$ cat src/rtl/cla_pkg.sv
// Shared constants, the per-stage control bundle and the group-count helper
// used by the pipelined carry-look-ahead adder.
package cla_pkg;

    localparam int CLA_GRP_W = 4;

    typedef struct packed {
        logic valid;
        logic carry;
    } stage_ctl_t;

    function automatic int calcNgrp(input int width);
        return width / CLA_GRP_W;
    endfunction

endpackage

$ cat src/rtl/cla4_group.sv
// Combinational 4-bit carry-look-ahead group with group propagate/generate.
module cla4_group (
    input  logic [3:0] a4,
    input  logic [3:0] b4,
    input  logic       ci,
    output logic [3:0] s4,
    output logic       co,
    output logic       p,
    output logic       g
);

    logic [3:0] w_p;
    logic [3:0] w_g;
    logic [3:0] w_c;

    assign w_p = a4 ^ b4;
    assign w_g = a4 & b4;

    // Every internal carry is a flat sum of products of ci, so no ripple path.
    assign w_c[0] = ci;
    assign w_c[1] = w_g[0] | (w_p[0] & ci);
    assign w_c[2] = w_g[1] | (w_p[1] & w_g[0]) | (w_p[1] & w_p[0] & ci);
    assign w_c[3] = w_g[2] | (w_p[2] & w_g[1]) | (w_p[2] & w_p[1] & w_g[0])
                  | (w_p[2] & w_p[1] & w_p[0] & ci);

    assign p  = &w_p;
    assign g  = w_g[3] | (w_p[3] & w_g[2]) | (w_p[3] & w_p[2] & w_g[1])
              | (w_p[3] & w_p[2] & w_p[1] & w_g[0]);
    assign co = g | (p & ci);
    assign s4 = w_p ^ w_c;

endmodule

$ cat src/rtl/pipelined_cla_adder.sv
// Pipelined CLA adder/subtractor resolving one 4-bit group per stage.
// Define CLA_FLAGS_EN to add registered zero/neg result flags.
module pipelined_cla_adder
    import cla_pkg::*;
#(
    parameter int WIDTH = 16
) (
    input  logic             clk,
    input  logic             rst_n,
    input  logic             in_valid,
    output logic             in_ready,
    input  logic [WIDTH-1:0] a,
    input  logic [WIDTH-1:0] b,
    input  logic             cin,
    input  logic             sub,
    output logic             out_valid,
    input  logic             out_ready,
    output logic [WIDTH-1:0] sum,
    output logic             cout,
    output logic             ovf
`ifdef CLA_FLAGS_EN
    ,
    output logic             zero,
    output logic             neg
`endif
);

    localparam int NGRP = calcNgrp(WIDTH);

    if ((WIDTH < CLA_GRP_W) || ((WIDTH % CLA_GRP_W) != 0)) begin : gen_width_check
        $error("pipelined_cla_adder: WIDTH must be a multiple of 4 and at least 4");
    end

    logic             w_en;
    logic [WIDTH-1:0] w_b_eff;

    assign w_en     = !out_valid || out_ready;
    assign in_ready = w_en;
    assign w_b_eff  = sub ? ~b : b;

    // Operand skew: each stage drops the nibble it just handed to its group.
    for (genvar k = 0; k < NGRP - 1; k++) begin : gen_skew
        localparam int R = WIDTH - CLA_GRP_W * (k + 1);
        logic [R-1:0] r_a;
        logic [R-1:0] r_b;
        logic [R-1:0] w_a_in;
        logic [R-1:0] w_b_in;

        if (k == 0) begin : gen_src_port
            assign w_a_in = a[WIDTH-1:CLA_GRP_W];
            assign w_b_in = w_b_eff[WIDTH-1:CLA_GRP_W];
        end else begin : gen_src_prev
            assign w_a_in = gen_skew[k-1].r_a[R+CLA_GRP_W-1:CLA_GRP_W];
            assign w_b_in = gen_skew[k-1].r_b[R+CLA_GRP_W-1:CLA_GRP_W];
        end

        always_ff @(posedge clk or negedge rst_n) begin
            if (!rst_n) begin
                r_a <= '0;
                r_b <= '0;
            end else if (w_en) begin
                r_a <= w_a_in;
                r_b <= w_b_in;
            end
        end
    end

    // Sum deskew: each stage carries the nibbles already resolved, so all exit aligned.
    for (genvar k = 0; k < NGRP; k++) begin : gen_stage
        localparam int SW = CLA_GRP_W * (k + 1);
        logic [3:0]    w_a4;
        logic [3:0]    w_b4;
        logic [3:0]    w_s4;
        logic          w_ci;
        logic          w_co;
        logic          w_vin;
        logic [1:0]    w_unused_pg;
        logic [SW-1:0] w_sum_next;
        logic [SW-1:0] r_sum;
        stage_ctl_t    r_ctl;

        if (k == 0) begin : gen_first
            assign w_a4       = a[3:0];
            assign w_b4       = w_b_eff[3:0];
            assign w_ci       = sub | cin;
            assign w_vin      = in_valid;
            assign w_sum_next = w_s4;
        end else begin : gen_next
            assign w_a4       = gen_skew[k-1].r_a[3:0];
            assign w_b4       = gen_skew[k-1].r_b[3:0];
            assign w_ci       = gen_stage[k-1].r_ctl.carry;
            assign w_vin      = gen_stage[k-1].r_ctl.valid;
            assign w_sum_next = {w_s4, gen_stage[k-1].r_sum};
        end

        cla4_group u_group (
            .a4 (w_a4),
            .b4 (w_b4),
            .ci (w_ci),
            .s4 (w_s4),
            .co (w_co),
            .p  (w_unused_pg[1]),
            .g  (w_unused_pg[0])
        );

        always_ff @(posedge clk or negedge rst_n) begin
            if (!rst_n) begin
                r_ctl <= '0;
                r_sum <= '0;
            end else if (w_en) begin
                r_ctl.valid <= w_vin;
                r_ctl.carry <= w_co;
                r_sum       <= w_sum_next;
            end
        end
    end

    logic r_ovf;

    always_ff @(posedge clk or negedge rst_n) begin
        if (!rst_n) begin
            r_ovf <= 1'b0;
        end else if (w_en) begin
            r_ovf <= (gen_stage[NGRP-1].w_a4[3] == gen_stage[NGRP-1].w_b4[3])
                  && (gen_stage[NGRP-1].w_s4[3] != gen_stage[NGRP-1].w_a4[3]);
        end
    end

    assign out_valid = gen_stage[NGRP-1].r_ctl.valid;
    assign cout      = gen_stage[NGRP-1].r_ctl.carry;
    assign sum       = gen_stage[NGRP-1].r_sum;
    assign ovf       = r_ovf;

`ifdef CLA_FLAGS_EN
    logic r_zero;
    logic r_neg;

    always_ff @(posedge clk or negedge rst_n) begin
        if (!rst_n) begin
            r_zero <= 1'b0;
            r_neg  <= 1'b0;
        end else if (w_en) begin
            r_zero <= (gen_stage[NGRP-1].w_sum_next == '0);
            r_neg  <= gen_stage[NGRP-1].w_s4[3];
        end
    end

    assign zero = r_zero;
    assign neg  = r_neg;
`endif

endmodule

$ cat config.mk
export PLATFORM = asap7
export DESIGN_NAME = pipelined_cla_adder
export DESIGN_NICKNAME = d
export VERILOG_FILES = /design/src/rtl/cla_pkg.sv /design/src/rtl/cla4_group.sv /design/src/rtl/pipelined_cla_adder.sv
export SDC_FILE = /design/constraint.sdc
export NUM_CORES = 1
export LEC_CHECK = 0
export BUFFER_PORTS_ARGS = -buffer_cell BUFx2_ASAP7_75t_R
export CORE_MARGIN = 1
export CORE_UTILIZATION = 39
export CORNER = WC
export DETAILED_ROUTE_END_ITERATION = 12
export GPL_ROUTABILITY_DRIVEN = 0
export HOLD_SLACK_MARGIN = 6.0
export PLACE_DENSITY_LB_ADDON = 0.15
export SYNTH_ARGS = -nofsm -noshare
export SYNTH_HDL_FRONTEND = slang
export SYNTH_SLANG_ARGS = --single-unit
$ cat constraint.sdc
# times in ps, capacitances in fF
create_clock -name clk -period 500 [get_ports clk]
set_clock_uncertainty 15 [all_clocks]
set_input_delay 0 -clock clk [delete_from_list [all_inputs] [get_ports clk]]
set_output_delay 0 -clock clk [all_outputs]
set_load 0.5 [all_outputs]
$ cat asap7_excerpts/config.mk
# From asap7/config.mk (excerpt)
# The design's config.mk overrides what is set with ?=.
export DONT_USE_CELLS          = *x1p*_ASAP7* *xp*_ASAP7*
export DONT_USE_CELLS          += SDF* ICG*
export PLACE_DENSITY ?= 0.60
export MIN_ROUTING_LAYER       ?= M2
export MIN_CLK_ROUTING_LAYER   ?= M4
export MAX_ROUTING_LAYER       ?= M7
$ cat asap7_excerpts/tech.lef
# From asap7/lef/asap7_tech_1x_201209.lef (excerpt)
LAYER M2
  TYPE ROUTING ;
  DIRECTION HORIZONTAL ;
  WIDTH 0.018 ;
  PITCH 0.045 0.036 ;
END M2
LAYER M3
  TYPE ROUTING ;
  DIRECTION VERTICAL ;
  PITCH 0.036 ;
  WIDTH 0.018 ;
END M3
LAYER M4
  TYPE ROUTING ;
  DIRECTION HORIZONTAL ;
  PITCH 0.048 ;
  WIDTH 0.024 ;
END M4
LAYER M5
  TYPE ROUTING ;
  DIRECTION VERTICAL ;
  PITCH 0.048 ;
  WIDTH 0.024 ;
END M5
LAYER M6
  TYPE ROUTING ;
  DIRECTION HORIZONTAL ;
  PITCH 0.064 ;
  WIDTH 0.032 ;
END M6
LAYER M7
  TYPE ROUTING ;
  DIRECTION VERTICAL ;
  PITCH 0.064 ;
  WIDTH 0.032 ;
  TYPE ROUTING ;
  DIRECTION VERTICAL ;
END M7
# From asap7/lef/asap7sc7p5t_28_R_1x_220121a.lef (excerpt)
SITE asap7sc7p5t
  CLASS CORE ;
  SIZE 0.054 BY 0.270 ;
END asap7sc7p5t
$ cat asap7_excerpts/setRC.tcl
# From asap7/setRC.tcl (excerpt)
# Resistance in kohm and capacitance in fF, per um of wire. Final timing uses extracted values instead.
set_layer_rc -layer M2 -resistance 4.62311E-02 -capacitance 1.84542E-01
set_layer_rc -layer M3 -resistance 3.63251E-02 -capacitance 1.53955E-01
set_layer_rc -layer M4 -resistance 2.03083E-02 -capacitance 1.89434E-01
set_layer_rc -layer M5 -resistance 1.93005E-02 -capacitance 1.71593E-01
set_layer_rc -layer M6 -resistance 1.18619E-02 -capacitance 1.76146E-01
set_layer_rc -layer M7 -resistance 1.25311E-02 -capacitance 1.47030E-01
set_wire_rc -signal -resistance 3.23151E-02 -capacitance 1.73323E-01
set_wire_rc -clock -resistance 5.13971E-02 -capacitance 1.44549E-01
$ cat asap7_excerpts/cells.lib
/* Parts of the Liberty data used for synthesis and timing (excerpt, values as in the source). It
   holds, for a selection of cell families, the type with the most instances after synthesis (run
   1). It also covers part of the worst setup path after layout (run 1). Some of that path's arcs
   have their delay table, with only the index points near the path's slews and loads. Further
   tables are examples, with their first few index points only. All files have the units and
   conditions of the first. Everything else is left out. */
/* asap7/lib/NLDM/asap7sc7p5t_INVBUF_RVT_SS_nldm_220122.lib.gz */
library (asap7sc7p5t_INVBUF_RVT_SS_nldm_211120) {
  delay_model : table_lookup;
  capacitive_load_unit (1,ff);
  leakage_power_unit : "1pW";
  time_unit : "1ps";
  voltage_unit : "1V";
  nom_temperature : 100;
  nom_voltage : 0.63;
  operating_conditions (PVT_0P63V_100C) {
    process : 1;
    temperature : 100;
    voltage : 0.63;
  }
  lu_table_template (delay_template_7x7_x1) {
    variable_1 : input_net_transition;
    variable_2 : total_output_net_capacitance;
  }
  cell (BUFx2_ASAP7_75t_R) {
    area : 0.0729;
    pin (Y) {
      direction : output;
      function : "A";
      timing () {
        related_pin : "A";
        timing_sense : positive_unate;
        timing_type : combinational;
        cell_fall (delay_template_7x7_x1) {
          index_1 ("40, 80, 160");
          index_2 ("1.44, 2.88");
          values ( \
            "39.9892, 44.6455", \
            "51.0861, 56.051", \
            "65.5947, 71.0918" \
          );
        }
      }
    }
    pin (A) {
      direction : input;
      capacitance : 0.5065;
      rise_capacitance : 0.5065;
      fall_capacitance : 0.506375;
    }
  }
  cell (BUFx5_ASAP7_75t_R) {
    area : 0.11664;
    pin (Y) {
      direction : output;
      function : "A";
      timing () {
        related_pin : "A";
        timing_sense : positive_unate;
        timing_type : combinational;
        cell_fall (delay_template_7x7_x1) {
          index_1 ("40, 80");
          index_2 ("11.52, 23.04, 46.08");
          values ( \
            "57.6762, 70.1283, 93.1997", \
            "71.0839, 83.3676, 106.416" \
          );
        }
      }
    }
    pin (A) {
      direction : input;
      capacitance : 0.587514;
      rise_capacitance : 0.58747;
      fall_capacitance : 0.587514;
    }
  }
  cell (INVx1_ASAP7_75t_R) {
    area : 0.04374;
    leakage_power () {
      value : 707.158;
    }
    pin (Y) {
      direction : output;
      function : "!A";
    }
    pin (A) {
      direction : input;
      capacitance : 0.578766;
      rise_capacitance : 0.578766;
      fall_capacitance : 0.578112;
    }
  }
  cell (INVx4_ASAP7_75t_R) {
    area : 0.08748;
    pin (Y) {
      direction : output;
      function : "!A";
      timing () {
        related_pin : "A";
        timing_sense : negative_unate;
        timing_type : combinational;
        cell_fall (delay_template_7x7_x1) {
          index_1 ("80, 160");
          index_2 ("11.52, 23.04, 46.08");
          values ( \
            "43.417, 60.9618, 89.1489", \
            "59.3723, 84.2743, 119.596" \
          );
        }
      }
    }
    pin (A) {
      direction : input;
      capacitance : 2.17094;
      rise_capacitance : 2.17094;
      fall_capacitance : 2.16903;
    }
  }
}
/* asap7/lib/NLDM/asap7sc7p5t_SEQ_RVT_SS_nldm_220123.lib */
library (asap7sc7p5t_SEQ_RVT_SS_nldm_220123) {
  lu_table_template (delay_template_7x7) {
    variable_1 : input_net_transition;
    variable_2 : total_output_net_capacitance;
  }
  power_lut_template (passive_power_template_7x1) {
    variable_1 : input_transition_time;
  }
  cell (DFFASRHQNx1_ASAP7_75t_R) {
    area : 0.37908;
    leakage_power () {
      value : 4004.39;
    }
    pin (QN) {
      direction : output;
      function : "IQN";
      timing () {
        related_pin : "CLK";
        timing_sense : non_unate;
        timing_type : rising_edge;
        cell_fall (delay_template_7x7) {
          index_1 ("20, 40, 80");
          index_2 ("1.44, 2.88, 5.76");
          values ( \
            "95.2297, 109.433, 129.978", \
            "102.134, 116.347, 136.878", \
            "113.186, 127.4, 147.952" \
          );
        }
      }
    }
    pin (CLK) {
      direction : input;
      capacitance : 0.433982;
      rise_capacitance : 0.433982;
      fall_capacitance : 0.433396;
      internal_power () {
        when : "(!D * !RESETN * !SETN * !QN)";
        rise_power (passive_power_template_7x1) {
          index_1 ("5, 10, 20");
          values ( \
            "0.212268, 0.210696, 0.208206" \
          );
        }
      }
    }
    pin (D) {
      direction : input;
      capacitance : 0.527811;
      rise_capacitance : 0.527811;
      fall_capacitance : 0.521693;
    }
    pin (RESETN) {
      direction : input;
      capacitance : 0.704025;
      rise_capacitance : 0.704025;
      fall_capacitance : 0.701066;
    }
    pin (SETN) {
      direction : input;
      capacitance : 1.02641;
      rise_capacitance : 1.02641;
      fall_capacitance : 1.0259;
    }
    ff (IQN,IQNN) {
      clear : "!SETN";
      clocked_on : "CLK";
      next_state : "!D";
      preset : "!RESETN";
    }
  }
}
/* asap7/lib/NLDM/asap7sc7p5t_SIMPLE_RVT_SS_nldm_211120.lib.gz */
library (asap7sc7p5t_SIMPLE_RVT_SS_nldm_211120) {
  lu_table_template (delay_template_7x7_x1) {
    variable_1 : input_net_transition;
    variable_2 : total_output_net_capacitance;
  }
  cell (AND2x2_ASAP7_75t_R) {
    area : 0.08748;
    leakage_power () {
      value : 2258.46;
    }
    pin (Y) {
      direction : output;
      function : "(A * B)";
    }
    pin (A) {
      direction : input;
      capacitance : 0.447496;
      rise_capacitance : 0.447496;
      fall_capacitance : 0.437154;
    }
    pin (B) {
      direction : input;
      capacitance : 0.490388;
      rise_capacitance : 0.489888;
      fall_capacitance : 0.490388;
    }
  }
  cell (NOR2x1_ASAP7_75t_R) {
    area : 0.08748;
    pin (Y) {
      direction : output;
      function : "(!A * !B)";
      timing () {
        related_pin : "A";
        timing_sense : negative_unate;
        timing_type : combinational;
        cell_rise (delay_template_7x7_x1) {
          index_1 ("40, 80");
          index_2 ("5.76, 11.52, 23.04");
          values ( \
            "56.067, 92.5607, 165.852", \
            "66.0198, 102.768, 176.001" \
          );
        }
      }
    }
    pin (A) {
      direction : input;
      capacitance : 0.940205;
      rise_capacitance : 0.913092;
      fall_capacitance : 0.940205;
    }
    pin (B) {
      direction : input;
      capacitance : 0.955654;
      rise_capacitance : 0.955654;
      fall_capacitance : 0.953931;
    }
  }
}
* Use of the excerpt's cells after synthesis (run 1) *
instances and area
  library cell      number  area of all instances (um^2)
  DFFASRHQNx1       97      36.771
  INVx1             47      2.056
  AND2x2            44      3.849
  NOR2x1            25      2.187
  BUFx2             21      1.531
  other types (25)  190     22.730
  total             424     69.124

* Slew, load and delay along the final worst setup path (run 1) *
With extracted wires. A load is pins plus wire; the timer also models wire resistance, so a delay can differ from the table's value at that load.

launch
  kind = reg-to-output
  clock arrival at the launching flip-flop = 95.6 ps

arc by arc
  library cell  timing arc  edges         input wire delay (ps)  slew at the input (ps)  fanout  load (fF)  arc delay (ps)
  DFFASRHQNx1   CLK to QN   rise to fall  0.0                    38.9                    3       2.35       110.7
  NOR2x1        A to Y      fall to rise  0.1                    55.2                    7       5.78       59.8
  INVx4         A to Y      rise to fall  0.5                    93.3                    12      12.13      46.4
  BUFx5         A to Y      fall to fall  1.4                    53.8                    24      20.42      70.5
  BUFx2         A to Y      fall to fall  3.3                    56.6                    1       0.66       42.0

at the end point
  arrival time = 430.4 ps
  required time = 485.0 ps
  path slack = 54.6 ps

==> results of run 1 <==
==> flip-flops by register name, summed over array words and instances (netlist names) <==
signal           count
sum                 16
gen_skew.r_a        24
gen_skew.r_b        24
ovf                  1
cout                 1
out_valid            1
gen_stage.w_ci       3
gen_stage.r_sum     24
gen_stage.w_vin      3
==> worst max-delay path by stage <==
| stage | from | to | slack, ps | cells after the start |
|---|---|---|---|---|
| after floorplan | sub | gen_stage[0].r_sum[2]$_DFFE_PN0P_ | 81 | 9 |
| after global placement | gen_skew[2].r_b[0]$_DFFE_PN0P_ | sum[15]$_DFFE_PN0P_ | 95 | 6 |
| after detailed placement | gen_skew[2].r_b[0]$_DFFE_PN0P_ | sum[15]$_DFFE_PN0P_ | 82 | 6 |
| after CTS | out_valid$_DFFE_PN0P_ | in_ready | 51 | 4 |
| after global routing | out_valid$_DFFE_PN0P_ | in_ready | 30 | 4 |
| final | out_valid$_DFFE_PN0P_ | in_ready | 55 | 4 |
==> power by group through the flow <==
stage                     Combinational [mW]  Clock [mW]  Sequential [mW]
final                                  0.342      0.0910            0.349
after global routing                   0.363      0.0978            0.355
after CTS                              0.344      0.0926            0.350
after detailed placement               0.324           0            0.356
after global placement                 0.320           0            0.355
after floorplan                        0.276           0            0.348
==> cell usage after synthesis <==
library cell,n
AO221x1_ASAP7_75t_R,1
BUFx6f_ASAP7_75t_R,1
AND2x2_ASAP7_75t_R,44
AO31x2_ASAP7_75t_R,1
BUFx2_ASAP7_75t_R,21
OA21x2_ASAP7_75t_R,28
BUFx12f_ASAP7_75t_R,1
XNOR2x2_ASAP7_75t_R,8
NAND3x1_ASAP7_75t_R,2
XOR2x2_ASAP7_75t_R,16
MAJx2_ASAP7_75t_R,10
AND4x1_ASAP7_75t_R,1
DFFASRHQNx1_ASAP7_75t_R,97
FAx1_ASAP7_75t_R,11
NOR2x1_ASAP7_75t_R,25
OA211x2_ASAP7_75t_R,1
AND3x1_ASAP7_75t_R,1
INVx1_ASAP7_75t_R,47
OR2x2_ASAP7_75t_R,3
OA33x2_ASAP7_75t_R,1
NOR3x1_ASAP7_75t_R,1
AO211x2_ASAP7_75t_R,2
AO21x1_ASAP7_75t_R,33
XOR2x1_ASAP7_75t_R,1
XNOR2x1_ASAP7_75t_R,1
OA22x2_ASAP7_75t_R,1
OR3x1_ASAP7_75t_R,1
AOI21x1_ASAP7_75t_R,34
TIEHIx1_ASAP7_75t_R,1
NAND2x1_ASAP7_75t_R,29
==> critical path, cell delays in order (launching register included) <==
cell and delay, ps:
DFFASRHQNx1_ASAP7_75t_R 111, NOR2x1_ASAP7_75t_R 60, INVx4_ASAP7_75t_R 46, BUFx5_ASAP7_75t_R 71, BUFx2_ASAP7_75t_R 42
==> layout make-up <==
type                    count  share of cell area
flip-flops and latches     97              0.4133
multi-input cells         256              0.3183
repair buffers            176              0.1495
tie cells                  97             0.04769
well taps                  98             0.03212
inverters                  47             0.02360
clock buffers              11             0.01311
clock inverters             3            0.002458
==> through the flow <==
stage	setup slack (ps)	total power, mW
6_report	54.65	0.7820
5_1_grt	30.32	0.8158
3_3_place_gp	94.83	0.6750
2_1_floorplan	81.13	0.6241
3_5_place_dp	81.79	0.6794
4_1_cts	50.53	0.7872
==> routing by layer <==
metal / track usage / up-vias
M7: 0 / -
M6: 0 / 0
M5: 0.02331 / 0
M4: 0.02190 / 42
M3: 0.1350 / 123
M2: 0.1507 / 2549
M1: - / 1730
==> logic make-up after synthesis <==
group,share of synthesized area
compound gates,0.1586
fa+ha+maj,0.05147
other cells,0.0006328
flops,0.5320
xor+xnor,0.06075
buf+inv,0.05779
simple gates,0.1388
==> repair_timing <==
item	CTS	global route
hold buffers	108	1
endpoints found under the hold margin	97	1
setup buffers	0	0
==> impl_metrics.prom, run 1 <==
# TYPE chip_impl_metric gauge
chip_impl_metric{name="min_period",unit="ps"} 445.4
chip_impl_metric{name="total_cell_area_at_the_placement_stage",unit="um^2"} 79.43
chip_impl_metric{name="power.net_switching",unit="mW"} 0.2615
chip_impl_metric{name="r2r_slack",unit="ps"} 56
chip_impl_metric{name="ff_latch_area",unit="um^2"} 36.77
chip_impl_metric{name="library_cells_used_by_synthesis",unit=""} 30
chip_impl_metric{name="dp_cells",unit=""} 662
chip_impl_metric{name="grt_pass1_wl",unit="mm"} 2.011
chip_impl_info{name="timing_worst_setup_path_type",value="register to primary output"} 1
chip_impl_metric{name="congestion_overflow_gr",unit=""} 0
chip_impl_info{name="min-delay-path-class",value="input port to register"} 1
chip_impl_info{name="cp-end-kind",value="primary output"} 1
chip_impl_metric{name="via_per_inst",unit=""} 5.661
chip_impl_metric{name="drc",unit=""} 0
chip_impl_info{name="clock_tree_from_tritoncts",value="built"} 1
chip_impl_metric{name="post_layout_nonfiller_instances",unit=""} 785
chip_impl_metric{name="first_global_vias",unit=""} 4365
chip_impl_metric{name="layout.cell_area.non_filler",unit="um^2"} 88.97
chip_impl_metric{name="cp_max_fo",unit=""} 24
chip_impl_info{name="highest-signal-layer",value="M5"} 1
chip_impl_metric{name="worstHoldPathCells",unit=""} 5
chip_impl_metric{name="ant_nets",unit=""} 0
chip_impl_metric{name="synth_sequential_area_ratio",unit=""} 0.5320
chip_impl_metric{name="comb_power_share",unit=""} 0.437
chip_impl_metric{name="p_int",unit="mW"} 0.5197
chip_impl_metric{name="m2_wl",unit="um"} 476
chip_impl_metric{name="max_slew.worst_pin.slew",unit="ps"} 178.3
chip_impl_metric{name="syn_area_per_cell",unit="um^2"} 0.1630
chip_impl_metric{name="peakVddDrop",unit="mV"} 2.280
chip_impl_metric{name="path_clk_slew",unit="ps"} 39
chip_impl_metric{name="min_period_over_period",unit=""} 0.8907
chip_impl_metric{name="io_pins",unit=""} 58
chip_impl_metric{name="critical_path_required",unit="ps"} 485
chip_impl_info{name="cell_type_with_the_largest_total_area_after_synthesis",value="DFFASRHQNx1_ASAP7_75t_R"} 1
chip_impl_metric{name="total_leakage_power",unit="nW"} 764.8
chip_impl_metric{name="vias",unit=""} 4444
chip_impl_metric{name="synth_area",unit="um^2"} 69.12
chip_impl_metric{name="detailed_place_hpwl",unit="um"} 796.3
chip_impl_info{name="worst_r2r_startpoint",value="out_valid$_DFFE_PN0P_"} 1
chip_impl_info{name="crit_reg_reg_endpoint",value="gen_skew[0].r_a[3]$_DFFE_PN0P_"} 1
chip_impl_metric{name="buffer_ports.inserted",unit=""} 57
chip_impl_metric{name="final_core_utilization",unit=""} 0.5062
chip_impl_metric{name="wl_m3",unit="um"} 594
chip_impl_info{name="min_from",value="b[3]"} 1
chip_impl_metric{name="nets",unit=""} 733
chip_impl_metric{name="initial_utilization",unit=""} 0.3933
chip_impl_metric{name="power_switching_share",unit=""} 0.3344
chip_impl_metric{name="power.clock.fraction",unit=""} 0.116
chip_impl_metric{name="power_per_cell_area",unit="mW/mm^2"} 8790
chip_impl_metric{name="cts_num_sinks",unit=""} 97
chip_impl_metric{name="die_h",unit="um"} 15.31
chip_impl_metric{name="multi_input_comb_area",unit="um^2"} 28.31
chip_impl_info{name="root_buffer",value="BUFx4_ASAP7_75t_R"} 1
chip_impl_metric{name="cts_max_level",unit=""} 3
chip_impl_metric{name="number_of_hold_violations_in_the_final_report",unit=""} 0
chip_impl_metric{name="rr_worst_depth",unit=""} 5
chip_impl_info{name="synth.top_cells.by_area",value="DFFASRHQNx1_ASAP7_75t_R 53%, AOI21x1_ASAP7_75t_R 5.7%, AND2x2_ASAP7_75t_R 5.6%, AO21x1_ASAP7_75t_R 4.2%, OA21x2_ASAP7_75t_R 4.1%"} 1
chip_impl_metric{name="grt.total_usage",unit=""} 0.06737
chip_impl_metric{name="synth_warnings",unit=""} 1
chip_impl_metric{name="cts_made_buffers",unit=""} 9
chip_impl_metric{name="achievable-frequency",unit="GHz"} 2.245
chip_impl_metric{name="amount_of_wire_on_m4_after_detailed_routing",unit="um"} 69
chip_impl_info{name="layout.cells.most_common_list",value="168 x BUFx2_ASAP7_75t_R, 97 x DFFASRHQNx1_ASAP7_75t_R, 97 x TIEHIx1_ASAP7_75t_R, 46 x INVx1_ASAP7_75t_R, 44 x AND2x2_ASAP7_75t_R"} 1
chip_impl_metric{name="maxSlewViolCount",unit=""} 0
chip_impl_metric{name="worst_hold_slack",unit="ps"} 10.45
chip_impl_metric{name="nFillCells",unit=""} 938
chip_impl_metric{name="worst_ep_arrival_time",unit="ps"} 430
chip_impl_metric{name="share_seq_of_total_power",unit=""} 0.447
chip_impl_metric{name="post_drt_wl_per_cell",unit="um"} 1.501
chip_impl_metric{name="fp.dieW",unit="um"} 15.31
chip_impl_metric{name="synth_top_area_share",unit=""} 0.5320
chip_impl_metric{name="first_pass_iters",unit=""} 3
chip_impl_metric{name="antennaDiodeCount",unit=""} 0
chip_impl_info{name="rsz0062_at_grt",value="no"} 1
chip_impl_metric{name="dr.first_iter.drc_count",unit=""} 104
chip_impl_info{name="mostFrequentLayoutCell",value="BUFx2_ASAP7_75t_R"} 1
chip_impl_metric{name="source_to_sink_clock_delay_at_the_later_pin_of_the_worst_skew_pair",unit="ps"} 97
chip_impl_metric{name="syn-instance-count",unit=""} 424
chip_impl_metric{name="area.growth.synth_to_final",unit="%"} 28.71
chip_impl_metric{name="maxSlewHeadroom",unit=""} 0.4427
chip_impl_metric{name="maximum_number_of_pins_on_one_net_before_global_route_repair",unit=""} 60
chip_impl_metric{name="post_route_cells_drive_above_1_share",unit=""} 0.4454
chip_impl_metric{name="core-area",unit="um^2"} 175.7
chip_impl_metric{name="routed_wirelength",unit="mm"} 1.178
chip_impl_info{name="critPathLaunchType",value="register"} 1
chip_impl_metric{name="clk_path_buf_depth",unit=""} 2
chip_impl_info{name="status",value="completed"} 1
chip_impl_metric{name="synth_seq_cells",unit=""} 97
chip_impl_metric{name="die_area",unit="um^2"} 234.5
chip_impl_metric{name="placement_rows",unit=""} 49
chip_impl_metric{name="setup_violators_final",unit=""} 0
chip_impl_metric{name="timing.setup.tns",unit="ps"} 0
chip_impl_info{name="worst_hold_path.endpoint",value="gen_stage[1].w_ci$_DFFE_PN0P_"} 1
chip_impl_metric{name="max_cap_violations",unit=""} 0
No activity file was read; power rests on OpenSTA's default activity.
==> run 2, diff against run 1 <==
--- a/config.mk
+++ b/config.mk
@@ -9,3 +9,3 @@
 export CORE_MARGIN = 1
-export CORE_UTILIZATION = 39
+export CORE_UTILIZATION = 50
 export CORNER = WC
@@ -13,2 +13,3 @@
 export GPL_ROUTABILITY_DRIVEN = 0
+export GPL_TIMING_DRIVEN = 1
 export HOLD_SLACK_MARGIN = 6.0
==> constraint.sdc (replaced) <==
# times in ps, capacitances in fF
create_clock -name clk -period 500 [get_ports clk]
set_clock_uncertainty 15 [all_clocks]
set_input_delay 125 -clock clk [delete_from_list [all_inputs] [get_ports clk]]
set_output_delay 125 -clock clk [all_outputs]
set_load 0.5 [all_outputs]
==> run 2 against run 1 <==
Effect of this change: sequential share of layout area up 4.0 points; core utilization grew 9.0 points; critical path depth is 1 lower; highest routed layer unchanged; first-iteration DRC count up 25%; routed wire length shrank 16%; combinational power shrank 6.7%; total power shrank 0.99%.
==> impl_metrics.prom, run 2 (synthesis results as in run 1) <==
# TYPE chip_impl_metric gauge
chip_impl_metric{name="min_period",unit="ps"} 453.2
chip_impl_metric{name="max_cap_violations",unit=""} 0
chip_impl_metric{name="layout.cell_area.non_filler",unit="um^2"} 81.12
chip_impl_metric{name="dr.first_iter.drc_count",unit=""} 130
chip_impl_info{name="layout.cells.most_common_list",value="97 x DFFASRHQNx1_ASAP7_75t_R, 97 x TIEHIx1_ASAP7_75t_R, 60 x BUFx2_ASAP7_75t_R, 46 x INVx1_ASAP7_75t_R, 44 x AND2x2_ASAP7_75t_R"} 1
chip_impl_metric{name="placement_rows",unit=""} 43
chip_impl_metric{name="cp_max_fo",unit=""} 6
chip_impl_info{name="critPathLaunchType",value="register"} 1
chip_impl_metric{name="detailed_place_hpwl",unit="um"} 721.5
chip_impl_metric{name="routed_wirelength",unit="um"} 994
chip_impl_metric{name="achievable-frequency",unit="GHz"} 2.207
chip_impl_metric{name="drc",unit=""} 0
chip_impl_metric{name="multi_input_comb_area",unit="um^2"} 28.31
chip_impl_metric{name="initial_utilization",unit=""} 0.5081
chip_impl_metric{name="setup_violators_final",unit=""} 0
chip_impl_metric{name="source_to_sink_clock_delay_at_the_later_pin_of_the_worst_skew_pair",unit="ps"} 94
chip_impl_info{name="status",value="completed"} 1
chip_impl_metric{name="clk_path_buf_depth",unit=""} 2
chip_impl_metric{name="grt_pass1_wl",unit="mm"} 1.746
chip_impl_metric{name="die_h",unit="um"} 13.76
chip_impl_metric{name="critical_path_required",unit="ps"} 360
chip_impl_metric{name="total_power_draw",unit="mW"} 0.7743
chip_impl_metric{name="cts_num_sinks",unit=""} 97
chip_impl_metric{name="fp.dieW",unit="um"} 13.76
chip_impl_metric{name="io_pins",unit=""} 58
chip_impl_metric{name="via_per_inst",unit=""} 5.880
chip_impl_metric{name="nFillCells",unit=""} 760
chip_impl_metric{name="die_area",unit="um^2"} 189.3
chip_impl_metric{name="total_cell_area_at_the_placement_stage",unit="um^2"} 79.26
chip_impl_metric{name="ant_nets",unit=""} 0
chip_impl_metric{name="cts_made_buffers",unit=""} 9
chip_impl_info{name="root_buffer",value="BUFx4_ASAP7_75t_R"} 1
chip_impl_metric{name="cts_max_level",unit=""} 3
chip_impl_info{name="crit_path_cell_trace",value="NOR2x1 > INVx4 > BUFx2"} 1
chip_impl_metric{name="vias",unit=""} 3922
chip_impl_metric{name="power_per_cell_area",unit="mW/mm^2"} 9545
chip_impl_metric{name="number_of_hold_violations_in_the_final_report",unit=""} 0
chip_impl_info{name="min-delay-path-class",value="input port to asynchronous set/reset pin"} 1
chip_impl_metric{name="buffer_ports.inserted",unit=""} 57
chip_impl_metric{name="worst_ep_arrival_time",unit="ps"} 313
chip_impl_metric{name="ff_latch_area",unit="um^2"} 36.77
chip_impl_info{name="rsz0062_at_grt",value="no"} 1
chip_impl_metric{name="post_cts_resized",unit=""} 0
chip_impl_metric{name="post_drt_wl_per_cell",unit="um"} 1.490
chip_impl_metric{name="peakVddDrop",unit="mV"} 3.483
chip_impl_metric{name="post_cts.repair.setup_buffers",unit=""} 0
chip_impl_metric{name="first_global_vias",unit=""} 3821
chip_impl_metric{name="delay_of_the_slowest_cell_on_the_worst_path",unit="ps"} 114
chip_impl_metric{name="congestion_overflow_gr",unit=""} 0
chip_impl_metric{name="max_slew.worst_pin.slew",unit="ps"} 125.2
chip_impl_metric{name="maximum_number_of_pins_on_one_net_before_global_route_repair",unit=""} 45
chip_impl_info{name="cp-end-kind",value="primary output"} 1
chip_impl_metric{name="total_leakage_power",unit="nW"} 669.6
chip_impl_metric{name="core-area",unit="um^2"} 136.0
chip_impl_metric{name="nets",unit=""} 625
chip_impl_metric{name="maxSlewHeadroom",unit=""} 0.6086
chip_impl_info{name="slowest_stage_cell_cp",value="DFFASRHQNx1_ASAP7_75t_R"} 1
chip_impl_metric{name="path_clk_slew",unit="ps"} 42
chip_impl_metric{name="grt.total_usage",unit=""} 0.06940
chip_impl_metric{name="post_route_cells_drive_above_1_share",unit=""} 0.3442
chip_impl_metric{name="min_period_over_period",unit=""} 0.9064
chip_impl_metric{name="rr_worst_depth",unit=""} 6
chip_impl_info{name="largest_registers",value="gen_skew.r_a x24, gen_skew.r_b x24, gen_stage.r_sum x24"} 1
chip_impl_metric{name="cts-hold-fix-buffers",unit=""} 0
chip_impl_metric{name="maxSlewViolCount",unit=""} 0
chip_impl_metric{name="antennaDiodeCount",unit=""} 0
chip_impl_info{name="timing_worst_setup_path_type",value="register to primary output"} 1
chip_impl_metric{name="first_pass_iters",unit=""} 4
chip_impl_info{name="clock_tree_from_tritoncts",value="built"} 1
chip_impl_metric{name="area.growth.synth_to_final",unit="%"} 17.36
run 2: cell count changes in the layout (fill, tap and decap cells not counted):
cell                before  now
BUFx10_ASAP7_75t_R       0    1
BUFx2_ASAP7_75t_R      168   60
BUFx3_ASAP7_75t_R        2    5
BUFx5_ASAP7_75t_R        3    1
BUFx6f_ASAP7_75t_R       1    3
INVx3_ASAP7_75t_R        3    1
run 2: per-stage QoR:
step | cells | setup TNS (ps) | setup WS (ps) | utilization | hold slack (ps)
after CTS | 667 | 0 | 42.82 | 0.5963 | 28.30
after global routing | 667 | 0 | 32.56 | 0.5963 | 26.80
final | 667 | 0 | 46.82 | 0.5963 | 29.42
after detailed placement | 651 | -6.054 | -5.365 | 0.5826 | 65.27
after global placement | 651 | 0 | 1.648 | 0.5826 | 62.46
after floorplan | 520 | -9.235 | -9.235 | - | 62.09
run 2: power breakdown:
group          leakage (nW)  total [mW]  switching [mW]  internal [mW]
Sequential              246       0.349          0.0526          0.296
Combinational           391       0.319           0.144          0.174
Clock                  31.9       0.106          0.0551         0.0513
Total                   670       0.774           0.252          0.522
run 2: cell type report:
class                           instances  area share
Clock buffer                           15     0.02211
Clock inverter                          1   0.0008986
Inverter                               47     0.02588
Multi-Input combinational cell        256      0.3490
Sequential cell                        97      0.4533
Tap cell                               86     0.03091
Tie cell                               97     0.05230
Timing Repair Buffer                   68     0.06560
run 2: worst paths after layout:
check,start,end,slack [ps]
min reg2reg,gen_skew[1].r_b[6]$_DFFE_PN0P_,gen_skew[2].r_b[2]$_DFFE_PN0P_,62
max in group asynchronous,rst_n,gen_skew[0].r_b[6]$_DFFE_PN0P_,307
max reg2reg,gen_skew[2].r_b[0]$_DFFE_PN0P_,sum[15]$_DFFE_PN0P_,79
max,out_valid$_DFFE_PN0P_,in_ready,47
min in group clk,in_valid,gen_stage[1].w_vin$_DFFE_PN0P_,40
min,rst_n,sum[12]$_DFFE_PN0P_,29
run 2: routing by layer:
metal / global-route usage / vias to the layer above / routed length, um
M5: 0.02897 / 0 / 37
M2: 0.1711 / 2210 / 415
M6: 0 / 0 / 0
M7: 0 / - / 0
M1: - / 1514 / -
M3: 0.1279 / 163 / 465
M4: 0.01698 / 35 / 74
run 2: worst max-delay path, delay by kind of cell (launching register included):
family                 cells  cell delay (ps)
and+or+nand+nor            1               44
buffers and inverters      2               59
DFF                        1              114
==> run 3, diff against run 2 <==
- clock period: 500 -> 410 ps (I/O delays scaled with it)
==> run 3 against run 2 <==
Effect of this change: sequential share of layout area shrank 0.92 points; register-to-register slack got worse by 78 ps; first-iteration DRC count shrank 7.7%; core utilization grew 1.2 points; count of clock-buffer cells in the layout is the same; critical path depth up 3; worst setup slack worse by 46 ps; flip-flop and latch count unchanged; hold slack worse by 17 ps; final cell count up 2.7%; routed wire length up 4.2%; highest routed layer unchanged.
==> impl_metrics.prom, run 3 (synthesis results as in run 1) <==
# TYPE chip_impl_metric gauge
chip_impl_info{name="status",value="completed"} 1
chip_impl_info{name="min-delay-path-class",value="input port to asynchronous set/reset pin"} 1
chip_impl_metric{name="setup_slack",unit="ps"} 0.9403
chip_impl_metric{name="multi_input_comb_area",unit="um^2"} 28.37
chip_impl_info{name="critPathLaunchType",value="register"} 1
chip_impl_metric{name="maxSlewViolCount",unit=""} 0
chip_impl_metric{name="cts-hold-fix-buffers",unit=""} 0
chip_impl_metric{name="initial_utilization",unit=""} 0.5081
chip_impl_metric{name="post_route_cells_drive_above_1_share",unit=""} 0.3740
chip_impl_metric{name="dr.first_iter.drc_count",unit=""} 120
chip_impl_metric{name="cp_max_fo",unit=""} 3
chip_impl_metric{name="grt_pass1_wl",unit="mm"} 1.792
chip_impl_metric{name="cts_made_buffers",unit=""} 9
chip_impl_metric{name="detailedPlace.worstSlack",unit="ps"} -66.41
chip_impl_metric{name="min_period_over_period",unit=""} 0.9977
chip_impl_metric{name="clk_path_buf_depth",unit=""} 2
chip_impl_metric{name="ant_nets",unit=""} 0
chip_impl_metric{name="via_per_inst",unit=""} 5.872
chip_impl_metric{name="rr_worst_depth",unit=""} 6
chip_impl_metric{name="io_pins",unit=""} 58
chip_impl_metric{name="maxSlewHeadroom",unit=""} 0.5570
chip_impl_metric{name="cts_max_level",unit=""} 3
chip_impl_info{name="layout.cells.most_common_list",value="97 x DFFASRHQNx1_ASAP7_75t_R, 97 x TIEHIx1_ASAP7_75t_R, 75 x BUFx2_ASAP7_75t_R, 44 x AND2x2_ASAP7_75t_R, 41 x INVx1_ASAP7_75t_R"} 1
chip_impl_metric{name="vias",unit=""} 4022
chip_impl_info{name="worst_r2r_startpoint",value="gen_skew[2].r_b[0]$_DFFE_PN0P_"} 1
chip_impl_metric{name="die_h",unit="um"} 13.76
chip_impl_info{name="rsz0062_at_grt",value="yes"} 1
chip_impl_metric{name="congestion_overflow_gr",unit=""} 0
chip_impl_metric{name="detailed_place_hpwl",unit="um"} 756.5
chip_impl_metric{name="post_drt_wl_per_cell",unit="um"} 1.512
chip_impl_metric{name="die_area",unit="um^2"} 189.3
chip_impl_metric{name="ff_latch_area",unit="um^2"} 36.77
chip_impl_metric{name="area.growth.synth_to_final",unit="%"} 19.78
chip_impl_metric{name="worst_ep_arrival_time",unit="ps"} 459
chip_impl_metric{name="setup_violators_final",unit=""} 0
chip_impl_metric{name="core-area",unit="um^2"} 136.0
chip_impl_info{name="largest_registers",value="gen_skew.r_a x24, gen_skew.r_b x24, gen_stage.r_sum x24"} 1
chip_impl_metric{name="r2r_slack",unit="ps"} 0.9
chip_impl_metric{name="final_core_utilization",unit=""} 0.6086
chip_impl_metric{name="peakVddDrop",unit="mV"} 4.788
chip_impl_metric{name="grt.total_usage",unit=""} 0.07091
chip_impl_metric{name="worst_hold_slack",unit="ps"} 11.99
chip_impl_info{name="crit_reg_reg_endpoint",value="sum[15]$_DFFE_PN0P_"} 1
chip_impl_metric{name="fp.dieW",unit="um"} 13.76
chip_impl_metric{name="antennaDiodeCount",unit=""} 0
chip_impl_metric{name="total_leakage_power",unit="nW"} 696.3
chip_impl_metric{name="maximum_number_of_pins_on_one_net_before_global_route_repair",unit=""} 36
chip_impl_metric{name="first_pass_iters",unit=""} 4
chip_impl_metric{name="power_per_cell_area",unit="mW/mm^2"} 11580
chip_impl_metric{name="drc",unit=""} 0
chip_impl_metric{name="path_clk_slew",unit="ps"} 39
chip_impl_metric{name="achievable-frequency",unit="GHz"} 2.445
chip_impl_metric{name="cts_num_sinks",unit=""} 97
chip_impl_metric{name="total_power_draw",unit="mW"} 0.9589
chip_impl_metric{name="placement_rows",unit=""} 43
chip_impl_metric{name="max_slew.worst_pin.slew",unit="ps"} 141.7
chip_impl_metric{name="buffer_ports.inserted",unit=""} 57
chip_impl_info{name="cp-end-kind",value="register"} 1
chip_impl_metric{name="critical_path_required",unit="ps"} 460
chip_impl_info{name="root_buffer",value="BUFx4_ASAP7_75t_R"} 1
chip_impl_metric{name="source_to_sink_clock_delay_at_the_later_pin_of_the_worst_skew_pair",unit="ps"} 93
chip_impl_info{name="timing_worst_setup_path_type",value="register to register"} 1
chip_impl_metric{name="min_period",unit="ps"} 409.1
chip_impl_info{name="clock_tree_from_tritoncts",value="built"} 1
chip_impl_metric{name="nets",unit=""} 643
chip_impl_metric{name="number_of_hold_violations_in_the_final_report",unit=""} 0
chip_impl_metric{name="max_cap_violations",unit=""} 0
chip_impl_metric{name="routed_wirelength",unit="mm"} 1.036
chip_impl_metric{name="first_global_vias",unit=""} 3841
chip_impl_metric{name="nFillCells",unit=""} 773
[run 3: cell types whose count changed in the layout (fill, tap and decap cells not counted), moves of 2 or more]
cell                previous run  this run
INVx1_ASAP7_75t_R             46        41
BUFx6f_ASAP7_75t_R             3         7
INVx2_ASAP7_75t_R              0         5
BUFx2_ASAP7_75t_R             60        75
BUFx8_ASAP7_75t_R              3         1
[run 3: through the flow]
step           cells  instance area [um^2]  TNS [ps]
2_1_floorplan    520                 73.60    -87.00
3_3_place_gp     664                 80.44    -153.3
3_5_place_dp     664                 80.44    -173.1
4_1_cts          684                 82.61    -6.198
5_1_grt          685                 82.80    -53.93
6_report         685                 82.80         0
[run 3: layout make-up]
| class | instances | area share |
|---|---|---|
| flip-flops and latches | 97 | 0.4441 |
| multi-input cells | 256 | 0.3427 |
| repair buffers | 86 | 0.08364 |
| clock buffers | 15 | 0.02078 |
| well taps | 86 | 0.03029 |
| tie cells | 97 | 0.05124 |
| clock inverters | 1 | 0.0008804 |
| inverters | 47 | 0.02641 |
[run 3: routing by layer]
| metal | part of all wire | wire length [um] | vias up | global-route usage |
|---|---|---|---|---|
| M4 | 0.076 | 79 | 30 | 0.02092 |
| M6 | 0 | 0 | 0 | 0 |
| M3 | 0.48 | 493 | 179 | 0.1352 |
| M5 | 0.028 | 29 | 0 | 0.02291 |
| M2 | 0.42 | 433 | 2261 | 0.1719 |
| M1 | - | - | 1552 | - |
| M7 | 0 | 0 | - | 0 |
[run 3: where the power goes]
group | switching [mW] | total [mW] | internal [mW]
Clock | 0.0674 | 0.127 | 0.0596
Combinational | 0.183 | 0.407 | 0.224
Sequential | 0.0630 | 0.424 | 0.361
[run 3: worst max-delay path by stage]
| stage | startpoint | to | slack (ps) | cells after the start |
|---|---|---|---|---|
| floorplan | sub | gen_stage[0].r_sum[2]$_DFFE_PN0P_ | -77 | 9 |
| global placement | sub | gen_stage[0].r_sum[2]$_DFFE_PN0P_ | -64 | 8 |
| detailed placement | sub | gen_stage[0].r_sum[2]$_DFFE_PN0P_ | -66 | 8 |
| CTS | gen_skew[2].r_a[0]$_DFFE_PN0P_ | sum[15]$_DFFE_PN0P_ | -3 | 6 |
| global route | gen_stage[2].w_ci$_DFFE_PN0P_ | gen_stage[2].r_sum[11]$_DFFE_PN0P_ | -15 | 6 |
| finish | gen_skew[2].r_b[0]$_DFFE_PN0P_ | sum[15]$_DFFE_PN0P_ | 0.9 | 6 |
[run 3: worst max-delay path, stage by stage, from the launching register on]
cell	delay, ps
DFFASRHQNx1_ASAP7_75t_R	98
INVx2_ASAP7_75t_R	25
FAx1_ASAP7_75t_R	47
MAJx2_ASAP7_75t_R	55
MAJx2_ASAP7_75t_R	52
FAx1_ASAP7_75t_R	55
AO21x1_ASAP7_75t_R	34
[run 3: repair_timing]
action | 4_1_cts | 5_1_grt
resized for setup | 5 | 5
setup buffers | 4 | 1
pin swaps | 8 | 5
endpoints found under the hold margin | 0 | 0
setup endpoints to repair | 6 | 8
